File: src/rtl/spi_master_tx.sv
// 32-bit mode-0 SPI master: one command word per frame, MSB first, with the
// first 16 MISO bits captured as a read-back word.
module spi_master_tx #(
    parameter int CLK_DIV   = 4,
    parameter int SETUP_CYC = 4,
    parameter int HOLD_CYC  = 4,
    parameter int GAP_CYC   = 4
) (
    input  logic        clk_i,
    input  logic        rst_i,
    input  logic        start_i,
    input  logic [31:0] tx_data_i,
    output logic        busy_o,
    output logic        done_o,
    output logic [15:0] rx_data_o,
    output logic        sck_o,
    output logic        mosi_o,
    output logic        ssel_o,
    input  logic        miso_i
);

    localparam logic [2:0] ST_IDLE   = 3'd0;
    localparam logic [2:0] ST_SETUP  = 3'd1;
    localparam logic [2:0] ST_SCK_HI = 3'd2;
    localparam logic [2:0] ST_SCK_LO = 3'd3;
    localparam logic [2:0] ST_HOLD   = 3'd4;
    localparam logic [2:0] ST_GAP    = 3'd5;

    localparam logic [15:0] SETUP_LAST = 16'(SETUP_CYC - 1);
    localparam logic [15:0] DIV_LAST   = 16'(CLK_DIV - 1);
    localparam logic [15:0] HOLD_LAST  = 16'(HOLD_CYC - 1);
    localparam logic [15:0] GAP_LAST   = 16'(GAP_CYC - 1);

    logic [2:0]  state_q,    state_d;
    logic [15:0] cnt_q,      cnt_d;
    logic [4:0]  bitcnt_q,   bitcnt_d;
    logic [31:0] tx_shift_q, tx_shift_d;
    logic [15:0] rx_shift_q, rx_shift_d;
    logic [15:0] rx_data_q,  rx_data_d;
    logic        launch_q,   launch_d;
    logic        sck_q,      sck_d;
    logic        mosi_q,     mosi_d;
    logic        ssel_q,     ssel_d;
    logic        busy_q,     busy_d;
    logic        done_q,     done_d;
    logic        miso_q;

    // Next-state and next-output logic for the frame sequencer.
    always_comb begin
        state_d    = state_q;
        cnt_d      = cnt_q;
        bitcnt_d   = bitcnt_q;
        tx_shift_d = tx_shift_q;
        rx_shift_d = rx_shift_q;
        rx_data_d  = rx_data_q;
        launch_d   = launch_q;
        sck_d      = sck_q;
        mosi_d     = mosi_q;
        ssel_d     = ssel_q;
        busy_d     = busy_q;
        done_d     = 1'b0;

        case (state_q)
            ST_IDLE: begin
                ssel_d = 1'b1;
                sck_d  = 1'b0;
                cnt_d  = 16'd0;
                // An accepted start spends one cycle here with the word
                // latched before SSEL drops; further starts are ignored.
                if (launch_q) begin
                    ssel_d     = 1'b0;
                    mosi_d     = tx_shift_q[31];
                    busy_d     = 1'b1;
                    bitcnt_d   = 5'd0;
                    rx_shift_d = 16'h0000;
                    launch_d   = 1'b0;
                    state_d    = ST_SETUP;
                end else if (start_i) begin
                    tx_shift_d = tx_data_i;
                    launch_d   = 1'b1;
                end else begin
                    launch_d   = 1'b0;
                end
            end

            ST_SETUP: begin
                if (cnt_q == SETUP_LAST) begin
                    sck_d   = 1'b1;
                    cnt_d   = 16'd0;
                    state_d = ST_SCK_HI;
                end else begin
                    cnt_d   = cnt_q + 16'd1;
                end
            end

            ST_SCK_HI: begin
                // First high cycle: miso_q now reflects MISO as it stood
                // just before SCK rose, well after the slave's update.
                if ((cnt_q == 16'd0) && (bitcnt_q < 5'd16)) begin
                    rx_shift_d = {rx_shift_q[14:0], miso_q};
                end else begin
                    rx_shift_d = rx_shift_q;
                end
                if (cnt_q == DIV_LAST) begin
                    sck_d = 1'b0;
                    cnt_d = 16'd0;
                    if (bitcnt_q == 5'd31) begin
                        state_d = ST_HOLD;
                    end else begin
                        bitcnt_d   = bitcnt_q + 5'd1;
                        mosi_d     = tx_shift_q[30];
                        tx_shift_d = {tx_shift_q[30:0], 1'b0};
                        state_d    = ST_SCK_LO;
                    end
                end else begin
                    cnt_d = cnt_q + 16'd1;
                end
            end

            ST_SCK_LO: begin
                if (cnt_q == DIV_LAST) begin
                    sck_d   = 1'b1;
                    cnt_d   = 16'd0;
                    state_d = ST_SCK_HI;
                end else begin
                    cnt_d   = cnt_q + 16'd1;
                end
            end

            ST_HOLD: begin
                if (cnt_q == HOLD_LAST) begin
                    ssel_d    = 1'b1;
                    mosi_d    = 1'b0;
                    done_d    = 1'b1;
                    rx_data_d = rx_shift_q;
                    cnt_d     = 16'd0;
                    state_d   = ST_GAP;
                end else begin
                    cnt_d     = cnt_q + 16'd1;
                end
            end

            ST_GAP: begin
                // The cycle busy drops is also a valid start-accept cycle.
                if (cnt_q == GAP_LAST) begin
                    busy_d  = 1'b0;
                    cnt_d   = 16'd0;
                    state_d = ST_IDLE;
                    if (start_i) begin
                        tx_shift_d = tx_data_i;
                        launch_d   = 1'b1;
                    end else begin
                        launch_d   = 1'b0;
                    end
                end else begin
                    cnt_d = cnt_q + 16'd1;
                end
            end

            default: begin
                state_d  = ST_IDLE;
                cnt_d    = 16'd0;
                launch_d = 1'b0;
                ssel_d   = 1'b1;
                sck_d    = 1'b0;
                mosi_d   = 1'b0;
                busy_d   = 1'b0;
            end
        endcase
    end

    // State, datapath and output registers with synchronous reset.
    always_ff @(posedge clk_i) begin
        if (rst_i) begin
            state_q    <= ST_IDLE;
            cnt_q      <= 16'd0;
            bitcnt_q   <= 5'd0;
            tx_shift_q <= 32'h0000_0000;
            rx_shift_q <= 16'h0000;
            rx_data_q  <= 16'h0000;
            launch_q   <= 1'b0;
            sck_q      <= 1'b0;
            mosi_q     <= 1'b0;
            ssel_q     <= 1'b1;
            busy_q     <= 1'b0;
            done_q     <= 1'b0;
            miso_q     <= 1'b0;
        end else begin
            state_q    <= state_d;
            cnt_q      <= cnt_d;
            bitcnt_q   <= bitcnt_d;
            tx_shift_q <= tx_shift_d;
            rx_shift_q <= rx_shift_d;
            rx_data_q  <= rx_data_d;
            launch_q   <= launch_d;
            sck_q      <= sck_d;
            mosi_q     <= mosi_d;
            ssel_q     <= ssel_d;
            busy_q     <= busy_d;
            done_q     <= done_d;
            miso_q     <= miso_i;
        end
    end

    assign busy_o    = busy_q;
    assign done_o    = done_q;
    assign rx_data_o = rx_data_q;
    assign sck_o     = sck_q;
    assign mosi_o    = mosi_q;
    assign ssel_o    = ssel_q;

endmodule
File: config.mk
export PLATFORM = asap7
export DESIGN_NAME = spi_master_tx
export DESIGN_NICKNAME = d
export VERILOG_FILES = /design/src/rtl/spi_master_tx.sv
export SDC_FILE = /design/constraint.sdc
export NUM_CORES = 1
export LEC_CHECK = 0
export ABC_AREA = 1
export BUFFER_PORTS_ARGS = -buffer_cell BUFx2_ASAP7_75t_R
export CAP_MARGIN = 20
export CORE_MARGIN = 1
export CORE_UTILIZATION = 38
export CORNER = TC
export DETAILED_ROUTE_END_ITERATION = 8
export PLACE_DENSITY_LB_ADDON = 0.08
export SLEW_MARGIN = 40
export SYNTH_ARGS = -nofsm -noshare
export SYNTH_HDL_FRONTEND = slang
export SYNTH_SLANG_ARGS = --single-unit
export TNS_END_PERCENT = 1
File: constraint.sdc
# times in ps, capacitances in fF
create_clock -name clk_i -period 375 [get_ports clk_i]
set_input_delay 37.5 -clock clk_i [delete_from_list [all_inputs] [get_ports clk_i]]
set_output_delay 37.5 -clock clk_i [all_outputs]
set_load 3 [all_outputs]
==> impl_table.tex, run 1 <==
\begin{tabular}{lr}
\hline
Metric & Value \\
\hline
\multicolumn{2}{l}{\textbf{Placed design}} \\
\quad PortBufs & 56 \\
\quad Post-DP HPWL & 935 µm \\
\quad Placed Cells incl. Taps & 767 \\
\quad Final weighted congestion in routability-driven placement & 0.544 \\
\multicolumn{2}{l}{\textbf{Timing}} \\
\quad Slew at the pin with the worst max-slew slack & 156 ps \\
\quad Max-slew violations & 0 \\
\quad Time the worst path needs with I/O delays and setup & 335 ps \\
\quad Final hold violation count & 0 \\
\quad Normalized max-slew margin & 51.3\% \\
\quad Hold slack final & 8.87 ps \\
\quad Worst clock skew on the final layout & 5.54 ps \\
\quad Crit share post-route & 89.3\% \\
\quad Unrepaired setup endpoints after global routing & no \\
\quad Maximum clock rate & 2.99 GHz \\
\quad Setup TNS & 0 ps \\
\quad Finish-stage setup viols & 0 \\
\multicolumn{2}{l}{\textbf{Synthesis}} \\
\quad Cell area after synthesis & 79.3 µm² \\
\quad Synthesis warning total & 1 \\
\quad Number of distinct library cells after synthesis & 25 \\
\quad Top cell types by occurrence after synthesis & 99 x INVx1\_ASAP7\_75t\_R, 95 x DFFHQNx1\_ASAP7\_75t\_R, 66 x AOI21x1\_ASAP7\_75t\_R \\
\quad Most numerous cell in the Yosys netlist & INVx1\_ASAP7\_75t\_R \\
\quad Post-Synthesis Net Count & 662 \\
\quad Predominant post-synthesis flop cell & DFFHQNx1\_ASAP7\_75t\_R \\
\quad Synthesized area per cell & 0.127 µm² \\
\quad Async SR Flop Fraction & 0\% \\
\quad Sequential share of the synthesized area & 34.9\% \\
\quad Top cells by area in the synthesized netlist & DFFHQNx1\_ASAP7\_75t\_R 35\%, AOI21x1\_ASAP7\_75t\_R 9.7\%, NAND3x1\_ASAP7\_75t\_R 8.3\% \\
\quad Proportion of netlist area held by the largest area contributor & 34.9\% \\
\quad Gate count after technology mapping & 626 \\
\quad Flop and latch count out of synthesis & 95 \\
\quad Cell taking the most area after synthesis & DFFHQNx1\_ASAP7\_75t\_R \\
\multicolumn{2}{l}{\textbf{Clocking}} \\
\quad \# H-tree levels & 3 \\
\quad TritonCTS Buffers & 9 \\
\quad \# clock sinks & 95 \\
\quad Clock transition at path regs & 32 ps \\
\quad TritonCTS clock tree & done \\
\quad CTS root buffer & BUFx4\_ASAP7\_75t\_R \\
\quad Number of instances resized during post-cts repair & 0 \\
\quad Clock insertion delay at the later pin of the skew report & 68 ps \\
\quad Clock Tree Buf Depth & 2 \\
\multicolumn{2}{l}{\textbf{Hold path}} \\
\quad Classification of the worst-slack hold path & primary input to flop \\
\quad Worst Hold Launch & start\_i \\
\multicolumn{2}{l}{\textbf{Routing}} \\
\quad Number of antenna-violating nets in the routed design & 0 \\
\quad Via count & 5017 \\
\quad Total Wirelength & 1.38 mm \\
\quad Iteration-0 DRC count of the detailed router & 112 \\
\quad Avg WL per Cell & 1.76 µm \\
\quad Routed vias/inst & 6.38 \\
\quad DRC violations left & 0 \\
\quad DR pass1 iterations & 4 \\
\multicolumn{2}{l}{\textbf{Global route}} \\
\quad Maximum number of pins on one net before global-route repair & 60 \\
\quad All-layer global routing usage & 6.66\% \\
\quad Remaining Overflow, GRT & 0 \\
\quad Number of global-route vias before repair & 4988 \\
\quad Wire length of the first global-routing pass & 2.35 mm \\
\multicolumn{2}{l}{\textbf{Critical path}} \\
\quad Data required time at the worst endpoint & 426 ps \\
\quad Crit path launch & state\_q[1]\$\_SDFFE\_PP0P\_ \\
\quad Start of the worst register-to-register path & state\_q[1]\$\_SDFFE\_PP0P\_ \\
\quad Kind of capture point of the worst setup path & flop \\
\quad Worst Path Max Fanout & 32 \\
\quad Kind of start point of the critical path & flop \\
\quad Data arrival time of the critical path & 386 ps \\
\quad Type of the worst setup path & flop to flop \\
\multicolumn{2}{l}{\textbf{Layout}} \\
\quad Post-layout net count & 711 \\
\quad Area Overhead vs Synth & 11.0\% \\
\quad Final cell count without fillers & 786 \\
\quad Share of cells above drive strength 1 & 22.5\% \\
\quad Total of fill cells in the finished design & 1036 \\
\quad Ant diodes & 0 \\
\multicolumn{2}{l}{\textbf{Job}} \\
\quad Max-cap violation count & 0 \\
\multicolumn{2}{l}{\textbf{Die}} \\
\quad Core region area & 206 µm² \\
\quad Boundary Pins & 57 \\
\quad Die Outline Area & 271 µm² \\
\quad DIE HEIGHT & 16.4 µm \\
\quad Die extent in x & 16.4 µm \\
\quad Starting Density & 38.4\% \\
\quad Number of rows in the core area & 53 \\
\multicolumn{2}{l}{\textbf{Power and ir drop}} \\
\quad Fraction of power consumed by sequential logic & 39.0\% \\
\quad Overall power after layout & 1.16 mW \\
\quad Power Dens Cells & 13100 nW/µm² \\
\quad Clock network fraction of total power & 18.0\% \\
\quad Highest ir drop seen on vdd & 0.00343 V \\
\quad Net switching fraction of the power & 42.4\% \\
\quad Relative contribution of combinational cells to total power & 43.0\% \\
\quad Leakage power summed over all cells & 74.6 nW \\
\quad Internal Dissipation & 0.666 mW \\
\quad Switching power total & 0.490 mW \\
\multicolumn{2}{l}{\textbf{Status}} \\
\quad Outcome & complete, no violations \\
\hline
\end{tabular}
==> flip-flops by register name, indices dropped and copies added, names as in the netlist <==
| signal | count |
|---|---|
| bitcnt_q | 5 |
| busy_o | 1 |
| cnt_q | 16 |
| done_o | 1 |
| launch_q | 1 |
| miso_q | 1 |
| mosi_o | 1 |
| rx_data_o | 16 |
| rx_shift_q | 16 |
| sck_o | 1 |
| ssel_o | 1 |
| state_q | 3 |
| tx_shift_q | 32 |
==> kinds of logic after synthesis <==
group           share of synthesized area [%]
simple gates                             26.0
compound gates                           29.1
buf+inv                                  9.81
flops                                    34.9
xor+xnor                                0.202
==> routing by layer <==
metal	GRT usage (%)	wire, µm
M2	16.4	608
M3	12.6	646
M4	1.55	83
M5	2.18	45
M6	0	0
M7	0	0
==> worst max-delay path: stages, from the launching register on <==
cell and delay (ps):
DFFHQNx1_ASAP7_75t_R 82, INVx1_ASAP7_75t_R 46, NOR2x1_ASAP7_75t_R 35, NAND2x2_ASAP7_75t_R 32, NAND3x1_ASAP7_75t_R 15, NOR2x1_ASAP7_75t_R 15
BUFx6f_ASAP7_75t_R 41, NAND3x1_ASAP7_75t_R 19, AOI21x1_ASAP7_75t_R 15
==> per-stage QoR <==
stage,util (%),setup slack (ps),instance area (µm²)
after floorplan,-,73.2,79.3
after global placement,41.4,49.2,85.3
after detailed placement,41.4,51.1,85.3
after CTS,42.7,46.0,88.0
after global routing,42.7,27.5,88.1
final,42.7,40.3,88.1
==> area by class of cell <==
type                       instances  area (µm²)  share of cell area (%)
multi-input combinational        390        43.8                    49.8
sequential                        95        27.7                    31.4
timing repair buffer              77        6.42                    7.28
inverter                         102        4.51                    5.11
tap                              106        3.09                    3.51
clock buffer                      10        1.36                    1.54
clock inverter                     6        1.18                    1.34
==> layout by cell type (no fill, tap or decap) <==
master and instances:
AND2x2_ASAP7_75t_R 40, AND3x1_ASAP7_75t_R 14, AO21x1_ASAP7_75t_R 41, AOI211x1_ASAP7_75t_R 31, AOI21x1_ASAP7_75t_R 66, BUFx10_ASAP7_75t_R 1
BUFx2_ASAP7_75t_R 58, BUFx24_ASAP7_75t_R 1, BUFx3_ASAP7_75t_R 11, BUFx4_ASAP7_75t_R 9, BUFx6f_ASAP7_75t_R 7, CKINVDCx5p33_ASAP7_75t_R 2
DFFHQNx1_ASAP7_75t_R 95, INVx1_ASAP7_75t_R 99, INVx2_ASAP7_75t_R 3, INVx5_ASAP7_75t_R 1, INVx8_ASAP7_75t_R 3, NAND2x1_ASAP7_75t_R 36
NAND2x2_ASAP7_75t_R 4, NAND3x1_ASAP7_75t_R 41, NOR2x1_ASAP7_75t_R 46, NOR2x2_ASAP7_75t_R 2, NOR3x1_ASAP7_75t_R 1, OA21x2_ASAP7_75t_R 9
OAI21x1_ASAP7_75t_R 43, OAI22x1_ASAP7_75t_R 3, OR2x2_ASAP7_75t_R 1, OR3x1_ASAP7_75t_R 8, OR4x1_ASAP7_75t_R 3, XOR2x2_ASAP7_75t_R 1
==> timing repair <==
item | in CTS | in global routing
hold buffers | 2 | 1
hold endpoints to repair | 14 | 1
endpoints found under the setup margin | 0 | 0
setup buffers | 0 | 0
==> final timing paths <==
check	to	slack (ps)	cells past startpoint
max	tx_shift_q[16]$_SDFFE_PP0P_	40	8
min	launch_q$_SDFFE_PP0P_	9	4
min reg2reg	launch_q$_SDFFE_PP0P_	57	1
max reg2reg	tx_shift_q[16]$_SDFFE_PP0P_	40	8
==> power groups by stage <==
stage | clock, mW | sequential [mW] | combinational, mW
2_1_floorplan | 0 | 0.462 | 0.450
3_3_place_gp | 0 | 0.466 | 0.496
3_5_place_dp | 0 | 0.466 | 0.501
4_1_cts | 0.215 | 0.451 | 0.503
5_1_grt | 0.224 | 0.455 | 0.528
6_report | 0.208 | 0.451 | 0.497
Power figures use the tool's default switching activity.
==> run 2, diff against run 1 <==
--- a/config.mk
+++ b/config.mk
@@ -11,6 +11,7 @@
 export CORE_MARGIN = 1
 export CORE_UTILIZATION = 38
 export CORNER = TC
+export CTS_BUF_LIST = BUFx16f_ASAP7_75t_R
 export DETAILED_ROUTE_END_ITERATION = 8
 export PLACE_DENSITY_LB_ADDON = 0.08
 export SLEW_MARGIN = 40
==> impl_table.tex, run 2 (synthesis results as in run 1) <==
\begin{tabular}{lr}
\hline
Metric & Value \\
\hline
\multicolumn{2}{l}{\textbf{Status}} \\
\quad Outcome & complete, no violations (unchanged) \\
\multicolumn{2}{l}{\textbf{Layout}} \\
\quad Max FFs per register & 32 (unchanged) \\
\quad Final cell count without fillers & 783 (was 786) \\
\quad Most frequent standard cell in the layout excluding fill and tap cells & INVx1\_ASAP7\_75t\_R (unchanged) \\
\quad Post-layout net count & 708 (was 711) \\
\quad Ant diodes & 0 (unchanged) \\
\quad Commonest cells after routing, fill and taps aside & 99 x INVx1\_ASAP7\_75t\_R, 95 x DFFHQNx1\_ASAP7\_75t\_R, 66 x AOI21x1\_ASAP7\_75t\_R (unchanged) \\
\quad Area Overhead vs Synth & 13.1\% (was 11.0\%) \\
\quad Area of combinational cells with multiple inputs & 43.8 µm² (unchanged) \\
\quad Storage cell area & 27.7 µm² (unchanged) \\
\quad Layout Utilization & 43.5\% (was 42.7\%) \\
\quad Area of all placed cells without fillers & 89.7 µm² (was 88.1 µm²) \\
\quad Share of cells above drive strength 1 & 22.2\% (was 22.5\%) \\
\quad Total of fill cells in the finished design & 1021 (was 1036) \\
\quad Register bank with the most flops & tx\_shift\_q (unchanged) \\
\multicolumn{2}{l}{\textbf{Power and ir drop}} \\
\quad Highest ir drop seen on vdd & 0.00352 V (was 0.00343 V) \\
\quad Overall power after layout & 1.29 mW (was 1.16 mW) \\
\quad Power Dens Cells & 14400 nW/µm² (was 13100 nW/µm²) \\
\quad Leakage power summed over all cells & 77.7 nW (was 74.6 nW) \\
\multicolumn{2}{l}{\textbf{Critical path}} \\
\quad Cell at the slowest stage of the critical path & DFFHQNx1\_ASAP7\_75t\_R (unchanged) \\
\quad Cell-by-cell trace of the critical path & NOR2x1 -> NAND2x1 -> NOR3x1 -> OAI21x1 -> BUFx10 -> BUFx3 -> NAND3x1 -> AOI21x1 (was INVx1 -> NOR2x1 -> NAND2x2 -> NAND3x1 -> NOR2x1 -> BUFx6f -> NAND3x1 -> AOI21x1) \\
\quad Largest stage delay on the critical path & 64 ps (was 82 ps) \\
\quad Stages on the worst setup path & 8 (unchanged) \\
\quad Data arrival time of the critical path & 363 ps (was 386 ps) \\
\quad Number of cells on the worst reg-to-reg path & 8 (unchanged) \\
\quad Data required time at the worst endpoint & 404 ps (was 426 ps) \\
\quad Number of buffers and inverters on the critical path & 2 (unchanged) \\
\quad Kind of capture point of the worst setup path & flop (unchanged) \\
\quad Type of the worst setup path & flop to flop (unchanged) \\
\quad Top Family by Delay on Critical Path & simple AND/OR/NAND/NOR gates (unchanged) \\
\quad Kind of start point of the critical path & flop (unchanged) \\
\quad Worst Path Max Fanout & 34 (was 32) \\
\multicolumn{2}{l}{\textbf{Clocking}} \\
\quad CTS root buffer & BUFx16f\_ASAP7\_75t\_R (was BUFx4\_ASAP7\_75t\_R) \\
\quad Clock transition at path regs & 14 ps (was 32 ps) \\
\quad Clock insertion delay at the later pin of the skew report & 50 ps (was 68 ps) \\
\quad TritonCTS clock tree & done (unchanged) \\
\quad \# clock sinks & 95 (unchanged) \\
\quad Number of instances resized during post-cts repair & 0 (unchanged) \\
\quad Hold-fix buffer count after cts & 0 (was 2) \\
\quad Clock Tree Buf Depth & 2 (unchanged) \\
\quad \# H-tree levels & 3 (unchanged) \\
\quad TritonCTS Buffers & 9 (unchanged) \\
\quad Post-CTS setup buffer count & 0 (unchanged) \\
\multicolumn{2}{l}{\textbf{Placed design}} \\
\quad Placed Cells incl. Taps & 767 (unchanged) \\
\quad Final weighted congestion in routability-driven placement & 0.544 (unchanged) \\
\quad Post-DP HPWL & 935 µm (unchanged) \\
\quad PortBufs & 56 (unchanged) \\
\quad Placed instance area & 85.3 µm² (unchanged) \\
\quad Post-place setup slack & 51.1 ps (unchanged) \\
\multicolumn{2}{l}{\textbf{Global route}} \\
\quad Maximum number of pins on one net before global-route repair & 60 (unchanged) \\
\quad All-layer global routing usage & 6.71\% (was 6.66\%) \\
\quad Number of global-route vias before repair & 5004 (was 4988) \\
\quad Remaining Overflow, GRT & 0 (unchanged) \\
\quad Wire length of the first global-routing pass & 2.35 mm (about the same) \\
\multicolumn{2}{l}{\textbf{Die}} \\
\quad Starting Density & 38.4\% (unchanged) \\
\quad Boundary Pins & 57 (unchanged) \\
\quad Number of rows in the core area & 53 (unchanged) \\
\quad Die Outline Area & 271 µm² (unchanged) \\
\quad DIE HEIGHT & 16.4 µm (unchanged) \\
\quad Die extent in x & 16.4 µm (unchanged) \\
\quad Core region area & 206 µm² (unchanged) \\
\multicolumn{2}{l}{\textbf{Routing}} \\
\quad Routed vias/inst & 6.46 (was 6.38) \\
\quad Iteration-0 DRC count of the detailed router & 110 (was 112) \\
\quad Avg WL per Cell & 1.77 µm (was 1.76 µm) \\
\quad Via count & 5056 (was 5017) \\
\quad Number of antenna-violating nets in the routed design & 0 (unchanged) \\
\quad Total Wirelength & 1.39 mm (was 1.38 mm) \\
\quad DR pass1 iterations & 3 (was 4) \\
\quad DRC violations left & 0 (unchanged) \\
\multicolumn{2}{l}{\textbf{Job}} \\
\quad Max-cap violation count & 0 (unchanged) \\
\multicolumn{2}{l}{\textbf{Timing}} \\
\quad Max-slew violations & 0 (unchanged) \\
\quad Crit share post-route & 89.0\% (was 89.3\%) \\
\quad Hold slack final & 12.0 ps (was 8.87 ps) \\
\quad Slew at the pin with the worst max-slew slack & 150 ps (was 156 ps) \\
\quad Maximum clock rate & 2.99 GHz (about the same) \\
\quad Final hold violation count & 0 (unchanged) \\
\quad Worst path setup slack after routing & 41.1 ps (was 40.3 ps) \\
\quad Setup TNS & 0 ps (unchanged) \\
\quad Finish-stage setup viols & 0 (unchanged) \\
\quad Time the worst path needs with I/O delays and setup & 334 ps (was 335 ps) \\
\quad Worst clock skew on the final layout & 4.74 ps (was 5.54 ps) \\
\quad Normalized max-slew margin & 53.0\% (was 51.3\%) \\
\quad Unrepaired setup endpoints after global routing & no (unchanged) \\
\multicolumn{2}{l}{\textbf{Hold path}} \\
\quad Hold Crit Depth & 2 (was 4) \\
\quad Classification of the worst-slack hold path & primary input to flop (unchanged) \\
\hline
\end{tabular}
-- run 2: cell types whose count changed in the layout (fill, tap and decap cells not counted) --
cell                 before  now
BUFx16f_ASAP7_75t_R       0   10
BUFx4_ASAP7_75t_R         9    0
BUFx2_ASAP7_75t_R        58   55
BUFx24_ASAP7_75t_R        1    0
-- run 2: path summary, 6_finish.rpt --
kind | from | to | slack [ps]
max reg2reg | bitcnt_q[0]$_SDFFE_PP0P_ | tx_shift_q[13]$_SDFFE_PP0P_ | 41
min reg2reg | rx_data_o[10]$_SDFFE_PP0P_ | rx_data_o[10]$_SDFFE_PP0P_ | 58
max | bitcnt_q[0]$_SDFFE_PP0P_ | tx_shift_q[13]$_SDFFE_PP0P_ | 41
min | miso_i | miso_q$_SDFF_PP0_ | 12
-- run 2: worst reg2reg max path, stage delays in order (launching register included) --
cell and delay [ps]:
DFFHQNx1_ASAP7_75t_R 64, NOR2x1_ASAP7_75t_R 31, NAND2x1_ASAP7_75t_R 31, NOR3x1_ASAP7_75t_R 37, OAI21x1_ASAP7_75t_R 31, BUFx10_ASAP7_75t_R 44, BUFx3_ASAP7_75t_R 48, NAND3x1_ASAP7_75t_R 15
AOI21x1_ASAP7_75t_R 15
-- run 2: final cells by class --
type	instances	area share [%]
Clock buffer	10	3.57
Clock inverter	6	1.32
Inverter	102	5.02
Multi-Input combinational cell	390	48.9
Sequential cell	95	30.9
Tap cell	106	3.44
Timing Repair Buffer	74	6.91
-- run 2: routing by layer --
| metal | global-route usage [%] | wire length (µm) |
|---|---|---|
| M3 | 12.5 | 643 |
| M5 | 2.36 | 48 |
| M6 | 0 | 0 |
| M2 | 16.4 | 616 |
| M4 | 1.60 | 78 |
| M7 | 0 | 0 |
-- run 2: report_power, final --
part	switching, mW	internal (mW)
Sequential	0.0329	0.423
Clock	0.144	0.196
Combinational	0.332	0.164
==> run 3, diff against run 2 <==
--- a/config.mk
+++ b/config.mk
@@ -6,13 +6,13 @@
 export NUM_CORES = 1
 export LEC_CHECK = 0
 export ABC_AREA = 1
-export BUFFER_PORTS_ARGS = -buffer_cell BUFx2_ASAP7_75t_R
 export CAP_MARGIN = 20
 export CORE_MARGIN = 1
 export CORE_UTILIZATION = 38
 export CORNER = TC
 export CTS_BUF_LIST = BUFx16f_ASAP7_75t_R
 export DETAILED_ROUTE_END_ITERATION = 8
+export DONT_BUFFER_PORTS = 1
 export PLACE_DENSITY_LB_ADDON = 0.08
 export SLEW_MARGIN = 40
 export SYNTH_ARGS = -nofsm -noshare
==> impl_table.tex, run 3 (synthesis results as in run 1) <==
\begin{tabular}{lr}
\hline
Metric & Value \\
\hline
\multicolumn{2}{l}{\textbf{Timing}} \\
\quad Max-slew violations & 0 (unchanged) \\
\quad Time the worst path needs with I/O delays and setup & 326 ps (was 334 ps) \\
\quad Unrepaired setup endpoints after global routing & no (unchanged) \\
\quad Setup TNS & 0 ps (unchanged) \\
\quad Maximum clock rate & 3.07 GHz (was 2.99 GHz) \\
\quad Final hold violation count & 0 (unchanged) \\
\quad Worst path setup slack after routing & 48.8 ps (was 41.1 ps) \\
\quad Slew at the pin with the worst max-slew slack & 180 ps (was 150 ps) \\
\quad Crit share post-route & 87.0\% (was 89.0\%) \\
\quad Normalized max-slew margin & 43.8\% (was 53.0\%) \\
\quad Finish-stage setup viols & 0 (unchanged) \\
\quad Worst clock skew on the final layout & 5.28 ps (was 4.74 ps) \\
\multicolumn{2}{l}{\textbf{Power and ir drop}} \\
\quad Internal Dissipation & 0.754 mW (was 0.783 mW) \\
\quad Leakage power summed over all cells & 71.1 nW (was 77.7 nW) \\
\quad Switching power total & 0.500 mW (was 0.509 mW) \\
\quad Clock network fraction of total power & 25.0\% (was 26.3\%) \\
\quad Relative contribution of combinational cells to total power & 38.6\% (was 38.4\%) \\
\quad Fraction of power consumed by sequential logic & 36.4\% (was 35.3\%) \\
\quad Highest ir drop seen on vdd & 0.00448 V (was 0.00352 V) \\
\quad Power Dens Cells & 14700 nW/µm² (was 14400 nW/µm²) \\
\quad Net switching fraction of the power & 39.9\% (was 39.4\%) \\
\multicolumn{2}{l}{\textbf{Routing}} \\
\quad Iteration-0 DRC count of the detailed router & 48 (was 110) \\
\quad Routed vias/inst & 6.58 (was 6.46) \\
\quad Via count & 4784 (was 5056) \\
\quad Total Wirelength & 1.38 mm (was 1.39 mm) \\
\quad Avg WL per Cell & 1.90 µm (was 1.77 µm) \\
\quad Number of antenna-violating nets in the routed design & 0 (unchanged) \\
\quad DRC violations left & 0 (unchanged) \\
\quad DR pass1 iterations & 3 (unchanged) \\
\multicolumn{2}{l}{\textbf{Placed design}} \\
\quad PortBufs & 0 (was 56) \\
\quad Final weighted congestion in routability-driven placement & 0.532 (was 0.544) \\
\quad Post-DP HPWL & 887 µm (was 935 µm) \\
\quad Post-place setup slack & 61.7 ps (was 51.1 ps) \\
\multicolumn{2}{l}{\textbf{Clocking}} \\
\quad TritonCTS clock tree & done (unchanged) \\
\quad TritonCTS Buffers & 9 (unchanged) \\
\quad \# H-tree levels & 3 (unchanged) \\
\quad Clock transition at path regs & 13 ps (was 14 ps) \\
\quad CTS root buffer & BUFx16f\_ASAP7\_75t\_R (unchanged) \\
\quad Number of instances resized during post-cts repair & 0 (unchanged) \\
\quad Clock Tree Buf Depth & 2 (unchanged) \\
\quad \# clock sinks & 95 (unchanged) \\
\quad Post-CTS setup buffer count & 0 (unchanged) \\
\quad Clock insertion delay at the later pin of the skew report & 50 ps (about the same) \\
\multicolumn{2}{l}{\textbf{Layout}} \\
\quad Area Overhead vs Synth & 7.19\% (was 13.1\%) \\
\quad Ant diodes & 0 (unchanged) \\
\quad Max FFs per register & 32 (unchanged) \\
\quad Post-layout net count & 652 (was 708) \\
\quad Share of cells above drive strength 1 & 15.1\% (was 22.2\%) \\
\quad Most frequent standard cell in the layout excluding fill and tap cells & INVx1\_ASAP7\_75t\_R (unchanged) \\
\quad Commonest cells after routing, fill and taps aside & 99 x INVx1\_ASAP7\_75t\_R, 95 x DFFHQNx1\_ASAP7\_75t\_R, 66 x AOI21x1\_ASAP7\_75t\_R (unchanged) \\
\quad Storage cell area & 27.7 µm² (unchanged) \\
\quad Register bank with the most flops & tx\_shift\_q (unchanged) \\
\quad Total of fill cells in the finished design & 1023 (was 1021) \\
\quad Area of combinational cells with multiple inputs & 43.8 µm² (unchanged) \\
\multicolumn{2}{l}{\textbf{Die}} \\
\quad Boundary Pins & 57 (unchanged) \\
\quad Die Outline Area & 271 µm² (unchanged) \\
\quad DIE HEIGHT & 16.4 µm (unchanged) \\
\quad Starting Density & 38.4\% (unchanged) \\
\quad Number of rows in the core area & 53 (unchanged) \\
\quad Die extent in x & 16.4 µm (unchanged) \\
\quad Core region area & 206 µm² (unchanged) \\
\multicolumn{2}{l}{\textbf{Global route}} \\
\quad Number of global-route vias before repair & 4702 (was 5004) \\
\quad Remaining Overflow, GRT & 0 (unchanged) \\
\quad All-layer global routing usage & 6.57\% (was 6.71\%) \\
\quad Wire length of the first global-routing pass & 2.26 mm (was 2.35 mm) \\
\quad Maximum number of pins on one net before global-route repair & 40 (was 60) \\
\multicolumn{2}{l}{\textbf{Hold path}} \\
\quad Classification of the worst-slack hold path & primary input to flop (unchanged) \\
\multicolumn{2}{l}{\textbf{Critical path}} \\
\quad Flop2flop setup slack & 49 ps (was 41 ps) \\
\quad Worst Path Max Fanout & 34 (unchanged) \\
\quad Type of the worst setup path & flop to flop (unchanged) \\
\quad Kind of capture point of the worst setup path & flop (unchanged) \\
\quad Data required time at the worst endpoint & 411 ps (was 404 ps) \\
\quad Data arrival time of the critical path & 362 ps (was 363 ps) \\
\quad Kind of start point of the critical path & flop (unchanged) \\
\multicolumn{2}{l}{\textbf{Job}} \\
\quad Max-cap violation count & 0 (unchanged) \\
\multicolumn{2}{l}{\textbf{Status}} \\
\quad Outcome & complete, no violations (unchanged) \\
\hline
\end{tabular}
run 3: what timing repair did:
item	4_1_cts	5_1_grt
endpoints found under the setup margin	0	0
hold buffers	4	0
endpoints found under the hold margin	32	0
run 3: final timing paths:
path | from | to | cells after the start
min reg2reg | launch_q$_SDFFE_PP0P_ | launch_q$_SDFFE_PP0P_ | 1
max | state_q[0]$_SDFFE_PP0P_ | tx_shift_q[16]$_SDFFE_PP0P_ | 7
max reg2reg | state_q[0]$_SDFFE_PP0P_ | tx_shift_q[16]$_SDFFE_PP0P_ | 7
min | start_i | launch_q$_SDFFE_PP0P_ | 3
run 3: metrics by stage:
step / util [%] / total power, mW / instance area, µm² / std cells / hold slack [ps]
2_1_floorplan: - / 0.912 / 79.3 / 626 / 44.6
3_3_place_gp: 39.1 / 0.944 / 80.7 / 707 / 43.1
3_5_place_dp: 39.1 / 0.945 / 80.7 / 707 / 43.9
4_1_cts: 41.2 / 1.26 / 85.0 / 727 / 7.68
5_1_grt: 41.2 / 1.30 / 85.0 / 727 / 8.14
6_report: 41.2 / 1.25 / 85.0 / 727 / 10.0
run 3: metal layers:
layer	track usage (%)	wire, µm
M7	0	0
M6	0	0
M5	3.25	78
M4	2.05	97
M3	11.6	599
M2	15.6	607
run 3: area by class of cell:
| type | instances | area share (%) |
|---|---|---|
| timing repair buffer | 18 | 2.23 |
| clock inverter | 7 | 1.30 |
| clock buffer | 9 | 3.40 |
| multi-input combinational | 390 | 51.6 |
| inverter | 102 | 5.30 |
| tap | 106 | 3.64 |
| sequential | 95 | 32.6 |
run 3: worst max-delay path: stages, from the launching register on:
cell and delay, ps:
DFFHQNx1_ASAP7_75t_R 81, NAND2x2_ASAP7_75t_R 36, NOR2x2_ASAP7_75t_R 31, BUFx3_ASAP7_75t_R 58
AND2x2_ASAP7_75t_R 39, AO21x1_ASAP7_75t_R 25, NAND3x1_ASAP7_75t_R 19, AOI21x1_ASAP7_75t_R 13
run 3: power groups by stage:
stage          clock (mW)  sequential, mW  combinational, mW
5_1_grt             0.328           0.459              0.514
2_1_floorplan           0           0.462              0.450
6_report            0.314           0.456              0.484
3_5_place_dp            0           0.466              0.479
3_3_place_gp            0           0.466              0.478
4_1_cts             0.318           0.457              0.489
